[config.mk]
export PLATFORM = ihp-sg13g2
export DESIGN_NAME = ara_perf_cnt_ctrl
export DESIGN_NICKNAME = d
export VERILOG_FILES = /design/src/rtl/ara_perf_pkg.sv /design/src/rtl/ara_sat_counter.sv /design/src/rtl/ara_perf_cnt_ctrl.sv
export SDC_FILE = /design/constraint.sdc
export NUM_CORES = 1
export LEC_CHECK = 0
export ABC_AREA = 1
export BUFFER_PORTS_ARGS = -buffer_cell sg13g2_buf_2
export CELL_PAD_IN_SITES_DETAIL_PLACEMENT = 1
export CELL_PAD_IN_SITES_GLOBAL_PLACEMENT = 1
export CORE_ASPECT_RATIO = 0.6
export CORE_MARGIN = 18
export CORE_UTILIZATION = 45
export DETAILED_ROUTE_END_ITERATION = 12
export PLACE_DENSITY = 0.74
export SETUP_SLACK_MARGIN = 0.3
export SLEW_MARGIN = 20
export SYNTH_ARGS = -nofsm -noshare
export SYNTH_HDL_FRONTEND = slang
export SYNTH_SLANG_ARGS = --single-unit
[constraint.sdc]
create_clock -name clk_i -period 2.3 [get_ports clk_i]
set_input_delay 0 -clock clk_i [delete_from_list [all_inputs] [get_ports clk_i]]
set_output_delay 0 -clock clk_i [all_outputs]
set_load 0.005 [all_outputs]
[src/rtl/ara_perf_pkg.sv]
// Shared types and register map for the Ara performance-counter controller.
package ara_perf_pkg;

  typedef enum logic [1:0] {
    StIdle  = 2'd0,
    StRun   = 2'd1,
    StPause = 2'd2,
    StDone  = 2'd3
  } state_e;

  localparam logic [2:0] RegRuntime = 3'd0;
  localparam logic [2:0] RegDcache  = 3'd1;
  localparam logic [2:0] RegIcache  = 3'd2;
  localparam logic [2:0] RegSbFull  = 3'd3;
  localparam logic [2:0] RegStatus  = 3'd4;

  // Snapshot values zero-extended to the 64-bit read-port width.
  typedef struct packed {
    logic [63:0] runtime;
    logic [63:0] dcache;
    logic [63:0] icache;
    logic [63:0] sb_full;
  } cnt_vec_t;

endpackage

[src/rtl/ara_sat_counter.sv]
// Saturating up-counter with a sticky overflow flag.
module ara_sat_counter #(
  parameter int unsigned Width = 64
) (
  input  logic             clk_i,
  input  logic             rst_ni,
  input  logic             en_i,
  input  logic             clr_i,
  output logic [Width-1:0] cnt_o,
  output logic             ovf_o
);

  logic [Width-1:0] cnt_q, cnt_d;
  logic             ovf_q, ovf_d;

  always_comb begin
    cnt_d = cnt_q;
    ovf_d = ovf_q;
    if (clr_i) begin
      cnt_d = '0;
      ovf_d = 1'b0;
    end else if (en_i) begin
      // At all-ones the count holds and the attempt is remembered.
      if (&cnt_q) ovf_d = 1'b1;
      else        cnt_d = cnt_q + Width'(1);
    end
  end

  always_ff @(posedge clk_i or negedge rst_ni) begin
    if (!rst_ni) begin
      cnt_q <= '0;
      ovf_q <= 1'b0;
    end else begin
      cnt_q <= cnt_d;
      ovf_q <= ovf_d;
    end
  end

  assign cnt_o = cnt_q;
  assign ovf_o = ovf_q;

endmodule

[src/rtl/ara_perf_cnt_ctrl.sv]
// Kernel runtime / CVA6 stall measurement: arms on sw enable, starts on first
// vector dispatch, snapshots all counters when the clusters drain.
module ara_perf_cnt_ctrl
  import ara_perf_pkg::*;
#(
  parameter int unsigned NrClusters = 4,
  parameter int unsigned CntWidth   = 64
) (
  input  logic                  clk_i,
  input  logic                  rst_ni,
  input  logic                  sw_en_i,
  input  logic                  clear_i,
  input  logic                  acc_req_valid_i,
  input  logic [NrClusters-1:0] cluster_idle_i,
  input  logic                  dcache_miss_i,
  input  logic                  icache_miss_i,
  input  logic                  sb_full_i,
  input  logic                  rd_req_i,
  input  logic [2:0]            rd_addr_i,
  output logic                  rd_valid_o,
  output logic [63:0]           rd_data_o,
  output logic                  busy_o,
  output logic                  done_o
);

  state_e state_q, state_d;

  logic quiet, count_en, snap_take;
  logic [3:0] ev, ovf;
  logic [CntWidth-1:0] cnt    [4];
  logic [CntWidth-1:0] snap_q [4];
  logic [CntWidth-1:0] snap_d [4];
  cnt_vec_t snap_vec;

  logic        rd_valid_q, rd_valid_d;
  logic [63:0] rd_data_q, rd_data_d;

  assign quiet     = (&cluster_idle_i) & ~acc_req_valid_i;
  assign count_en  = (state_q == StRun) || (state_q == StPause);
  assign snap_take = (state_q == StRun) && quiet;

  // Index 0 is the runtime counter, which counts every enabled cycle.
  assign ev = {sb_full_i, icache_miss_i, dcache_miss_i, 1'b1};

  for (genvar gi = 0; gi < 4; gi++) begin : g_cnt
    ara_sat_counter #(.Width(CntWidth)) u_cnt (
      .clk_i  (clk_i),
      .rst_ni (rst_ni),
      .en_i   (count_en & ev[gi]),
      .clr_i  (clear_i),
      .cnt_o  (cnt[gi]),
      .ovf_o  (ovf[gi])
    );
  end

  always_comb begin
    state_d = state_q;
    if (clear_i) begin
      state_d = StIdle;
    end else begin
      case (state_q)
        StIdle:  if (sw_en_i && acc_req_valid_i) state_d = StRun;
        StRun:   if (quiet) state_d = sw_en_i ? StPause : StDone;
        // A fresh dispatch outranks a simultaneous disarm.
        StPause: if (acc_req_valid_i) state_d = StRun;
                 else if (!sw_en_i)   state_d = StDone;
        StDone:  state_d = StDone;
        default: state_d = StIdle;
      endcase
    end
  end

  always_comb begin
    for (int i = 0; i < 4; i++) begin
      snap_d[i] = snap_q[i];
      if (clear_i)        snap_d[i] = '0;
      else if (snap_take) snap_d[i] = cnt[i];
    end
  end

  assign snap_vec.runtime = 64'(snap_q[0]);
  assign snap_vec.dcache  = 64'(snap_q[1]);
  assign snap_vec.icache  = 64'(snap_q[2]);
  assign snap_vec.sb_full = 64'(snap_q[3]);

  // Reads sample snap_q, so a read racing a snapshot sees the older value.
  always_comb begin
    rd_valid_d = 1'b0;
    rd_data_d  = rd_data_q;
    if (clear_i) begin
      rd_data_d = '0;
    end else if (rd_req_i) begin
      rd_valid_d = 1'b1;
      case (rd_addr_i)
        RegRuntime: rd_data_d = snap_vec.runtime;
        RegDcache:  rd_data_d = snap_vec.dcache;
        RegIcache:  rd_data_d = snap_vec.icache;
        RegSbFull:  rd_data_d = snap_vec.sb_full;
        RegStatus:  rd_data_d = 64'({ovf, state_q});
        default:    rd_data_d = '0;
      endcase
    end
  end

  always_ff @(posedge clk_i or negedge rst_ni) begin
    if (!rst_ni) begin
      state_q    <= StIdle;
      rd_valid_q <= 1'b0;
      rd_data_q  <= '0;
      for (int i = 0; i < 4; i++) snap_q[i] <= '0;
    end else begin
      state_q    <= state_d;
      rd_valid_q <= rd_valid_d;
      rd_data_q  <= rd_data_d;
      for (int i = 0; i < 4; i++) snap_q[i] <= snap_d[i];
    end
  end

  assign rd_valid_o = rd_valid_q;
  assign rd_data_o  = rd_data_q;
  assign busy_o     = count_en;
  assign done_o     = (state_q == StDone);

endmodule

==> results of run 1 <==
[power by group through the flow]
stage | clock network [mW] | registers, mW | logic, mW
3_5_place_dp | 0 | 13.9 | 0.851
2_1_floorplan | 0 | 13.9 | 0.350
5_1_grt | 9.71 | 13.8 | 1.25
6_report | 9.34 | 13.8 | 1.17
3_3_place_gp | 0 | 13.9 | 0.821
4_1_cts | 9.34 | 13.8 | 0.983
[flip-flops by register name, summed over array words and instances, names as in the netlist]
signal / count
g_cnt.u_cnt.cnt_o: 256
snap_q: 256
rd_data_o: 64
g_cnt.u_cnt.ovf_o: 4
state_q: 2
rd_valid_o: 1
[cells by family after synthesis]
group	Yosys count	share of synthesized area [%]
and+or+nand+nor	1338	22.0
AOI/OAI and AO/OA	626	12.1
buffers and inverters	608	7.74
DFF	583	58.0
muxes	3	0.110
xor gates and xnor gates	1	0.0295
[routing by layer]
layer	vias to the layer above	track usage, %
Metal4	2	0.165
Metal1	11900	-
Metal5	-	0
Metal2	11700	26.2
Metal3	381	21.6
[repair_timing]
action                     CTS  global route
hold endpoints to repair     3             0
gates resized for setup    161           252
setup buffers               74            57
setup endpoints to repair  243           305
hold buffers                 3             0
pin swaps                   59           140
[worst min-delay path: cells and delay by family]
kind / cells / cell delay [ns]
buf+inv: 2 / 0.33
simple gates: 1 / 0.08
[worst max path at each step]
stage	endpoint	slack [ns]	cells after the start
final	g_cnt[1].u_cnt.cnt_o[4]$_DFFE_PN0P_	-0.005	19
after global routing	g_cnt[1].u_cnt.cnt_o[20]$_DFFE_PN0P_	-0.17	19
after CTS	g_cnt[0].u_cnt.cnt_o[40]$_DFFE_PN0P_	0.10	19
after detailed placement	g_cnt[0].u_cnt.cnt_o[17]$_DFFE_PN0P_	-0.08	18
after global placement	g_cnt[1].u_cnt.cnt_o[16]$_DFFE_PN0P_	-0.0008	15
after floorplan	g_cnt[0].u_cnt.cnt_o[13]$_DFFE_PN0P_	0.58	16
[synth_stat cells]
cell | n | area, µm²
a21o_1 | 7 | 88.9
a21oi_1 | 116 | 1050
a21oi_2 | 1 | 14.5
a221oi_1 | 6 | 87.1
a22oi_1 | 133 | 1440
and2_1 | 11 | 99.8
and3_1 | 6 | 76.2
and4_1 | 1 | 14.5
buf_1 | 147 | 1070
buf_2 | 16 | 145
buf_4 | 6 | 87.1
buf_8 | 6 | 142
dfrbpq_1 | 583 | 28600
inv_1 | 425 | 2310
inv_2 | 7 | 50.8
inv_4 | 1 | 10.9
mux2_1 | 3 | 54.4
nand2_1 | 623 | 4520
nand2_2 | 19 | 207
nand2b_1 | 15 | 136
nand2b_2 | 1 | 14.5
nand3_1 | 78 | 708
nand3b_1 | 1 | 12.7
nand4_1 | 25 | 272
nor2_1 | 266 | 1930
nor2_2 | 31 | 337
nor2b_1 | 38 | 345
nor2b_2 | 4 | 50.8
nor3_1 | 187 | 1700
nor3_2 | 13 | 212
nor4_1 | 18 | 196
nor4_2 | 1 | 21.8
o21ai_1 | 363 | 3290
xnor2_1 | 1 | 14.5
[metrics by stage]
stage          total power, mW  hold WS (ns)
4_1_cts                   24.1        0.0504
2_1_floorplan             14.3        0.0970
5_1_grt                   24.8        0.0622
3_3_place_gp              14.7         0.227
6_report                  24.3         0.125
3_5_place_dp              14.8         0.228
[cell type report]
cell class | count | area (µm²) | area share (%)
Clock buffer | 97 | 4400 | 7.37
Clock inverter | 1 | 5.44 | 0.00912
Inverter | 433 | 2420 | 4.06
Multi-Input combinational cell | 1968 | 18300 | 30.6
Sequential cell | 583 | 28600 | 47.9
Timing Repair Buffer | 643 | 6010 | 10.1
==> reports/qor.csv, run 1 <==
stage,metric,value,unit
drt,vias per std cell,6.43,
floorplanning,core footprint,108000,µm²
clock_tree,number of clock buffers inserted by TritonCTS,90,
worst_hold_path,hold-critical path endpoint,g_cnt[0].u_cnt.cnt_o[43]$_DFFE_PN0P_,
drt,Metal2 wire length,63300,µm
drt,number of DRC markers after the initial detailed-route iteration,1221,
yosys,combined area of all synthesized cells,49300,µm²
finish,highest-count cells in the layout ignoring fill and taps,"562 x dfrbpq_1, 556 x nand2_1, 430 x buf_1",
yosys,Synthesis Warnings,1,
placement,final estimated routing congestion in global placement,0.475,
global_routing,global-route congestion overflow total,0,
sta,max-fanout violation count,1,
floorplanning,initial standard-cell utilization of the core,45.6,%
finish,post-layout net count,3735,
critical_path,critical path's slowest cell,dfrbpq_1,
clock_tree,clock tree from TritonCTS,done,
critical_path,data required time at the worst endpoint,2.51,ns
placement,post-detailed-placement half-perimeter wirelength,96400,µm
sta,slew at the pin closest to its max-slew limit,0.876,ns
sta,ratio of final minimum period to clock period,100,%
critical_path,largest fanout of any net on the critical path,6,
placement,worst setup timing slack at the placement stage,-0.0775,ns
drt,total number of vias,23900,
floorplanning,tap cells,0,
drt,number of design rule violations left after detail routing,0,
sta,final hold vios,0,
critical_path,"Cell Chain, Critical Path",nand2_1 -> nor2_1 -> nand4_1 -> buf_4 -> nor3_2 -> buf_2 -> nand4_1 -> nor3_2 -> buf_1 -> nand4_1 -> buf_1 -> nand2_2 -> buf_8 -> buf_16 -> buf_1 -> buf_2 -> nor3_2 -> nor2_1 -> nor3_1,
global_routing,antenna violations before repair,0,
worst_hold_path,worst hold path depth,3,
worst_hold_path,type of the tightest min-delay check,input port to register,
clock_tree,clock latency reported for the late side of the worst-skew pair,0.34,ns
yosys,post-synthesis instance total,3159,
drt,amount of wire on Metal4 after detailed routing,2150,µm
sta,final setup fails,1,
critical_path,CP bufs+invs,8,
clock_tree,H-tree depth reported by CTS,4,
critical_path,cell type group with the largest total delay on the critical path,simple AND/OR/NAND/NOR gates,
critical_path,critical path's largest stage delay,0.23,ns
run_status,result of the run,finished with violations,
yosys,sequential fraction of the synthesis area,58.0,%
power_and_ir_drop,Logic pwr share,4.8,%
critical_path,worst reg2reg setup slack,-0.005,ns
finish,Fill cells,7022,
drt,drt wl/cell,34.6,µm
worst_hold_path,startpoint of the worst hold path,clear_i,
drt,DRT Wirelength,129000,µm
power_and_ir_drop,worst voltage drop across the vdd grid,0.00820,V
floorplanning,floorplan die width,463,µm
critical_path,crit path DAT,2.51,ns
finish,synthesis-to-layout area growth,21.2,%
sta,setup repair after global routing missed its margin,true,
run_status,violations in the final reports,"fanout limit, setup timing",
power_and_ir_drop,switching power of the nets,3.98,mW
global_routing,wire length of the first global-routing pass,191000,µm
finish,"most common cell after layout, fill and taps aside",dfrbpq_1,
critical_path,Startpoint Class,register,
yosys,post-synthesis cell type count,34,
finish,total inserted antenna cells,0,
clock_tree,Clock Sinks,583,
critical_path,FF-to-FF path depth,19,
floorplanning,number of ports placed on the die boundary,83,
critical_path,type of the worst setup path,register to register,
yosys,number of nets in the synthesized netlist,3175,
finish,Final Cell Area,59700,µm²
drt,routed length on Metal3,63300,µm
yosys,average cell area after synthesis,15.6,µm²
sta,Max Clk Rate,434,MHz
sta,setup clock skew after layout,0.0101,ns
global_routing,vias in the first global route,25600,
critical_path,launch point of the worst reg-to-reg path,g_cnt[1].u_cnt.cnt_o[9]$_DFFE_PN0P_,
sta,final period demand of the worst path,2.30,ns
floorplanning,area of the die,135000,µm²
floorplanning,height of the chip,292,µm
critical_path,first element of the critical path,g_cnt[1].u_cnt.cnt_o[9]$_DFFE_PN0P_,
global_routing,maximum number of pins on one net before global-route repair,17,
critical_path,RR Endpoint,g_cnt[1].u_cnt.cnt_o[4]$_DFFE_PN0P_,
placement,placed cell count,3493,
power_and_ir_drop,Clock power frac,38.4,%
finish,final core area utilization,55.2,%
power_and_ir_drop,Pint,20.4,mW
clock_tree,cell chosen for the clock root,buf_16,
clock_tree,Worst-path clk slew,0.02,ns
clock_tree,CTS Buffer Depth,3,
run,number of violations of the max-capacitance limit,0,
finish,fraction of layout cells with a size suffix above 1,19.0,%
sta,pins over their slew limit,0,
drt,count of TritonRoute iterations in the first routing pass,5,
yosys,flip-flop and latch count after synthesis,583,
power_and_ir_drop,switching part of the total power,16.3,%
power_and_ir_drop,portion of total power attributed to sequential cells,56.8,%
placement,standard cell area after detailed placement,52100,µm²
drt,highest signal layer in the routed design,Metal5,
sta,Slew headroom,65.0,%
placement,I/O Buffers,82,
power_and_ir_drop,leakage power,3010,nW
drt,number of routed nets with antenna violations,0,
global_routing,overall global routing resource usage,11.9,%
sta,fin worst setup slack,-0.00453,ns
finish,post-layout instance count excluding filler cells,3725,
critical_path,Critical Path Sink Type,register,
sta,post-route setup TNS,-0.00453,ns
power_and_ir_drop,total power per unit cell area,408,nW/µm²
floorplanning,site row count,67,
Note: power is estimated with default switching activity, not from simulation.
==> run 2, diff against run 1 <==
Settings changed: ABC_AREA 1 to not set, PLACE_DENSITY 0.74 to 0.72.
==> run 2 against run 1 <==
Sequential power is essentially flat. Fmax grew 19%. Final cell count shrank 4.7%. Largest cell class unchanged. The run ends with fanout limit unresolved. Largest power group unchanged. Hold slack lost 0.028 ns. First-iteration DRC count shrank 12%. Utilization shrank 5.9 points. Area after synthesis grew 14%. Sequential share of layout area shrank 1.3 points. Clock skew shrank 0.0030 ns. Via count grew 1.4%. Final area grew 2.6%.
==> reports/qor.csv, run 2 <==
stage,metric,value,unit
power_and_ir_drop,switching part of the total power,15.3,%
yosys,post-synthesis cell type count,37,
clock_tree,number of clock buffers inserted by TritonCTS,90,
floorplanning,tap cells,0,
global_routing,antenna violations before repair,0,
power_and_ir_drop,Total Power,23.7,mW
floorplanning,height of the chip,310,µm
sta,final setup fails,0,
critical_path,crit path DAT,2.14,ns
sta,Slew headroom,80.1,%
yosys,sequential fraction of the synthesis area,50.7,%
finish,Fill cells,8035,
sta,max-fanout violation count,1,
global_routing,global-route congestion overflow total,0,
yosys,top post-synthesis cells by count,"597 x nand2_1, 583 x dfrbpq_1, 357 x a21oi_1, 279 x nor2_1, 253 x buf_1",
placement,post-detailed-placement half-perimeter wirelength,103000,µm
sta,setup repair after global routing missed its margin,false,
run,number of violations of the max-capacitance limit,0,
critical_path,largest fanout of any net on the critical path,7,
drt,total number of vias,24300,
yosys,Synthesis Warnings,1,
finish,fraction of layout cells with a size suffix above 1,9.66,%
yosys,fraction of synthesized cell area taken by the top area cell type,50.7,%
drt,number of routed nets with antenna violations,0,
sta,worst hold-check slack,0.0972,ns
drt,number of DRC markers after the initial detailed-route iteration,1071,
global_routing,wire length of the first global-routing pass,198000,µm
sta,setup clock skew after layout,0.00714,ns
placement,standard cell area after detailed placement,56000,µm²
finish,final core area utilization,49.3,%
critical_path,Startpoint Class,register,
sta,pins over their slew limit,0,
sta,Max Clk Rate,516,MHz
finish,Final Cell Area,61300,µm²
yosys,number of nets in the synthesized netlist,3330,
drt,count of TritonRoute iterations in the first routing pass,4,
worst_hold_path,type of the tightest min-delay check,input port to register,
power_and_ir_drop,portion of total power attributed to sequential cells,58.0,%
sta,final period demand of the worst path,1.94,ns
drt,amount of wire on Metal4 after detailed routing,2130,µm
drt,number of design rule violations left after detail routing,0,
floorplanning,site row count,72,
clock_tree,Clock Sinks,583,
finish,"most common cell after layout, fill and taps aside",nand2_1,
global_routing,overall global routing resource usage,10.9,%
finish,post-layout net count,3561,
clock_tree,H-tree depth reported by CTS,4,
global_routing,maximum number of pins on one net before global-route repair,17,
drt,drt wl/cell,37.1,µm
floorplanning,floorplan die width,493,µm
floorplanning,core footprint,124000,µm²
clock_tree,cell chosen for the clock root,buf_16,
yosys,top cell type by total area after synthesis,dfrbpq_1,
critical_path,type of the worst setup path,register to register,
critical_path,data required time at the worst endpoint,2.50,ns
yosys,average cell area after synthesis,17.0,µm²
finish,total inserted antenna cells,0,
clock_tree,clock latency reported for the late side of the worst-skew pair,0.33,ns
yosys,combined area of all synthesized cells,56400,µm²
floorplanning,area of the die,153000,µm²
power_and_ir_drop,worst voltage drop across the vdd grid,0.0410,V
global_routing,vias in the first global route,26000,
sta,slew at the pin closest to its max-slew limit,0.499,ns
run_status,result of the run,finished with violations,
power_and_ir_drop,total power per unit cell area,387,nW/µm²
floorplanning,initial standard-cell utilization of the core,45.4,%
yosys,dominant register cell in the synthesized netlist,dfrbpq_1,
power_and_ir_drop,switching power of the nets,3.62,mW
yosys,"count leader, synth",nand2_1,
placement,final estimated routing congestion in global placement,0.488,
clock_tree,clock tree from TritonCTS,done,
drt,routed length on Metal3,67600,µm
drt,vias per std cell,6.84,
floorplanning,number of ports placed on the die boundary,83,
power_and_ir_drop,Clock power frac,39.3,%
critical_path,Critical Path Sink Type,register,
sta,final hold vios,0,
finish,highest-count cells in the layout ignoring fill and taps,"597 x nand2_1, 582 x dfrbpq_1, 419 x buf_1",
placement,I/O Buffers,82,
yosys,flip-flop and latch count after synthesis,583,
power_and_ir_drop,leakage power,3940,nW
drt,DRT Wirelength,132000,µm
clock_tree,CTS Buffer Depth,3,
power_and_ir_drop,Logic pwr share,2.7,%
yosys,post-synthesis instance total,3314,
finish,synthesis-to-layout area growth,8.67,%
run_status,violations in the final reports,fanout limit,
sta,ratio of final minimum period to clock period,84.2,%
sta,post-route setup TNS,0,ns
power_and_ir_drop,Pint,20.1,mW
yosys,cell types with the largest area share after synthesis,"dfrbpq_1 51%, nand2_1 7.7%, a21oi_1 5.7%",
drt,Metal2 wire length,61800,µm
clock_tree,Worst-path clk slew,0.03,ns
run 2: worst paths after layout:
path | startpoint | endpoint | slack, ns | depth (start not counted)
max in group asynchronous | rst_ni | g_cnt[1].u_cnt.cnt_o[22]$_DFFE_PN0P_ | 1.36 | 5
min reg2reg | snap_q[221]$_DFFE_PN0P_ | snap_q[221]$_DFFE_PN0P_ | 0.30 | 2
max reg2reg | g_cnt[0].u_cnt.cnt_o[43]$_DFFE_PN0P_ | g_cnt[0].u_cnt.cnt_o[3]$_DFFE_PN0P_ | 0.36 | 11
min in group asynchronous | rst_ni | g_cnt[2].u_cnt.cnt_o[4]$_DFFE_PN0P_ | 0.18 | 2
max | g_cnt[0].u_cnt.cnt_o[43]$_DFFE_PN0P_ | g_cnt[0].u_cnt.cnt_o[3]$_DFFE_PN0P_ | 0.36 | 11
min | sb_full_i | g_cnt[3].u_cnt.cnt_o[0]$_DFFE_PN0P_ | 0.1 | 4
run 2: cell type report:
cell class / count / area [µm²] / share of cell area (%)
Multi-Input combinational cell: 2204 / 22800 / 37.2
Clock buffer: 97 / 4400 / 7.18
Sequential cell: 583 / 28600 / 46.6
Inverter: 66 / 372 / 0.607
Clock inverter: 1 / 5.44 / 0.00889
Timing Repair Buffer: 600 / 5110 / 8.34
run 2: through the flow:
stage               worst slack (ns)  instances
CTS                            0.303       3502
detailed placement            0.0294       3380
finish                         0.363       3551
global placement              0.0526       3380
global route                   0.275       3551
floorplan                      0.796       3314
run 2: power groups by stage:
| stage | Combinational (mW) | Clock, mW | Sequential [mW] |
|---|---|---|---|
| 2_1_floorplan | 0.315 | 0 | 13.9 |
| 3_3_place_gp | 0.606 | 0 | 13.9 |
| 3_5_place_dp | 0.627 | 0 | 13.9 |
| 4_1_cts | 0.642 | 9.33 | 13.7 |
| 5_1_grt | 0.695 | 9.73 | 13.7 |
| 6_report | 0.644 | 9.32 | 13.7 |
run 2: metal layers:
metal	track usage (%)	part of all wire [%]	up-vias
Metal5	0.0308	0.13	-
Metal4	0.154	1.6	7
Metal3	20.4	51	375
Metal2	23.3	47	11700
Metal1	-	-	12200
run 2: worst max-delay path: stages, from the launching register on:
cell	delay [ns]
dfrbpq_1	0.29
nand4_1	0.21
nor3_2	0.13
buf_8	0.12
nand4_1	0.12
buf_2	0.12
nor4_2	0.15
buf_8	0.13
buf_1	0.17
buf_1	0.16
or3_1	0.11
a21oi_1	0.07
run 2: cell families (layout without fill, tap and decap cells):
group                     Yosys count  count (layout)  synth area share [%]
muxes                             108             108                  5.53
xor gates and xnor gates          128             128                  3.30
buffers and inverters             527             764                  8.91
AOI/OAI and AO/OA                 523             523                  8.72
and+or+nand+nor                  1445            1445                  22.9
DFF                               583             583                  50.7
run 2: what timing repair did:
action / in CTS / in global routing
pin swaps: 10 / 28
setup buffers: 16 / 49
cloned: 0 / 0
hold buffers: 8 / 0
hold endpoints to repair: 12 / 0
endpoints found under the setup margin: 51 / 158
resized for setup: 3 / 17
==> run 3, diff against run 2 <==
Settings changed: ABC_AREA set to 1, PLACE_DENSITY 0.72 to 0.74.
Clock period 2.3 ns to 2 ns, I/O delays scaled along.
==> run 3 against run 2 <==
The run ends with fanout limit, setup timing unresolved. Wire length is 14% higher. Critical path depth is 9 higher. Combinational power grew to 2.7 times the previous value. Sequential share of layout area is 2.2 points lower. Largest power group unchanged. Highest routed layer unchanged.
==> reports/qor.csv, run 3 (same netlist as run 1, synthesis figures left out) <==
stage,metric,value,unit
sta,fin worst setup slack,-0.480,ns
sta,setup repair after global routing missed its margin,true,
global_routing,overall global routing resource usage,13.0,%
run,number of violations of the max-capacitance limit,0,
clock_tree,CTS Buffer Depth,3,
clock_tree,H-tree depth reported by CTS,4,
worst_hold_path,type of the tightest min-delay check,input port to register,
finish,synthesis-to-layout area growth,30.5,%
sta,final period demand of the worst path,2.48,ns
sta,setup clock skew after layout,0.0418,ns
critical_path,crit path DAT,2.68,ns
floorplanning,floorplan die width,463,µm
clock_tree,number of clock buffers inserted by TritonCTS,90,
power_and_ir_drop,worst voltage drop across the vdd grid,0.0109,V
clock_tree,cell chosen for the clock root,buf_16,
drt,number of routed nets with antenna violations,0,
clock_tree,clock tree from TritonCTS,done,
finish,post-layout net count,4004,
critical_path,type of the worst setup path,register to register,
floorplanning,site row count,67,
clock_tree,Worst-path clk slew,0.03,ns
critical_path,data required time at the worst endpoint,2.20,ns
drt,drt wl/cell,37.5,µm
drt,number of design rule violations left after detail routing,0,
drt,vias per std cell,6.66,
global_routing,global-route congestion overflow total,0,
finish,final core area utilization,59.5,%
finish,post-layout instance count excluding filler cells,3994,
clock_tree,Clock Sinks,583,
finish,highest-count cells in the layout ignoring fill and taps,"585 x buf_1, 575 x dfrbpq_1, 503 x nand2_1",
finish,"most common cell after layout, fill and taps aside",buf_1,
placement,worst setup timing slack at the placement stage,-0.491,ns
placement,final estimated routing congestion in global placement,0.474,
drt,total number of vias,26600,
critical_path,Critical Path Sink Type,register,
drt,DRT Wirelength,150000,µm
power_and_ir_drop,total power per unit cell area,443,nW/µm²
finish,fraction of layout cells with a size suffix above 1,26.4,%
critical_path,FF-to-FF path depth,20,
sta,Slew headroom,74.3,%
global_routing,antenna violations before repair,0,
floorplanning,number of ports placed on the die boundary,83,
floorplanning,tap cells,0,
placement,placed cell count,3657,
power_and_ir_drop,leakage power,2740,nW
floorplanning,area of the die,135000,µm²
clock_tree,clock latency reported for the late side of the worst-skew pair,0.36,ns
finish,total inserted antenna cells,0,
floorplanning,height of the chip,292,µm
drt,count of TritonRoute iterations in the first routing pass,5,
floorplanning,initial standard-cell utilization of the core,45.6,%
global_routing,wire length of the first global-routing pass,206000,µm
sta,max-fanout violation count,1,
critical_path,largest fanout of any net on the critical path,4,
sta,slew at the pin closest to its max-slew limit,0.644,ns
global_routing,maximum number of pins on one net before global-route repair,17,
sta,final hold vios,0,
run_status,violations in the final reports,"fanout limit, setup timing",
sta,pins over their slew limit,0,
sta,Max Clk Rate,403,MHz
critical_path,Startpoint Class,register,
placement,I/O Buffers,82,
placement,post-detailed-placement half-perimeter wirelength,100000,µm
worst_hold_path,worst hold path depth,4,
floorplanning,core footprint,108000,µm²
sta,ratio of final minimum period to clock period,124,%
finish,Fill cells,6895,
global_routing,vias in the first global route,26800,
run_status,result of the run,finished with violations,
drt,number of DRC markers after the initial detailed-route iteration,1958,
sta,final setup fails,258,
[run 3: changes by cell type in the layout (fill, tap and decap cells not counted), sizes merged, moves of 51 or more]
cell	delta
a22oi	+69
inv	+367
mux4	-58
xnor2	-80
a21oi	-242
buf	+315
o21ai	+272
nand4	-70
nor4	-51
nor3	+125
or3	-76
[run 3: final timing paths]
kind,startpoint,endpoint,slack [ns]
setup / recovery,g_cnt[0].u_cnt.cnt_o[0]$_DFFE_PN0P_,g_cnt[0].u_cnt.cnt_o[25]$_DFFE_PN0P_,-0.48
hold / removal,icache_miss_i,g_cnt[2].u_cnt.cnt_o[35]$_DFFE_PN0P_,0.06
setup reg to reg,g_cnt[0].u_cnt.cnt_o[0]$_DFFE_PN0P_,g_cnt[0].u_cnt.cnt_o[25]$_DFFE_PN0P_,-0.48
hold reg to reg,snap_q[75]$_DFFE_PN0P_,snap_q[75]$_DFFE_PN0P_,0.29
max in group asynchronous,rst_ni,snap_q[144]$_DFFE_PN0P_,0.78
min in group asynchronous,rst_ni,rd_data_o[62]$_DFFE_PN0P_,0.37
[run 3: layout make-up]
class | instances | area [µm²] | share of cell area (%)
Sequential cell | 583 | 28600 | 44.4
Multi-Input combinational cell | 1968 | 19400 | 30.1
Timing Repair Buffer | 912 | 9430 | 14.7
Clock buffer | 97 | 4400 | 6.84
Inverter | 433 | 2540 | 3.94
Clock inverter | 1 | 5.44 | 0.00846
[run 3: where the power goes]
group	switching (mW)	total (mW)	internal [mW]
Clock	3.77	10.8	7.04
Combinational	0.963	1.77	0.802
Sequential	0.0312	15.9	15.9
[run 3: timing repair]
| item | CTS | global route |
|---|---|---|
| pin swaps | 187 | 187 |
| setup buffers | 146 | 88 |
| gates resized for setup | 524 | 285 |
| hold buffers | 5 | 0 |
| endpoints found under the hold margin | 6 | 0 |
| endpoints found under the setup margin | 500 | 350 |
[run 3: through the flow]
stage	hold slack [ns]	TNS (ns)	instance area, µm²	power (mW)
after floorplan	0.0970	0	49300	16.4
after global placement	0.226	-44.08	53500	17.0
after detailed placement	0.225	-55.40	53500	17.0
after CTS	0.00785	-28.33	62000	28.0
after global routing	0.0167	-99.03	64300	28.9
final	0.0633	-70.67	64300	28.5
[run 3: metal layers]
metal,wire [µm],global-route usage [%],vias to the layer above
Metal5,165,0.0423,-
Metal4,8600,0.339,20
Metal3,68300,22.4,1137
Metal2,72800,29.9,13000
Metal1,-,-,12400
[run 3: critical path, stage by stage, from the launching register on]
cell and delay [ns]:
dfrbpq_1 0.21, nand3_1 0.17, nor2_2 0.09, nand4_1 0.18
nor3_2 0.16, buf_1 0.11, buf_1 0.07, buf_1 0.07
buf_1 0.07, buf_1 0.07, buf_1 0.07, buf_1 0.07
buf_1 0.06, buf_1 0.06, buf_1 0.08, buf_1 0.07
buf_1 0.07, nand2_2 0.11, o21ai_1 0.19, nand4_1 0.23
o21ai_1 0.11
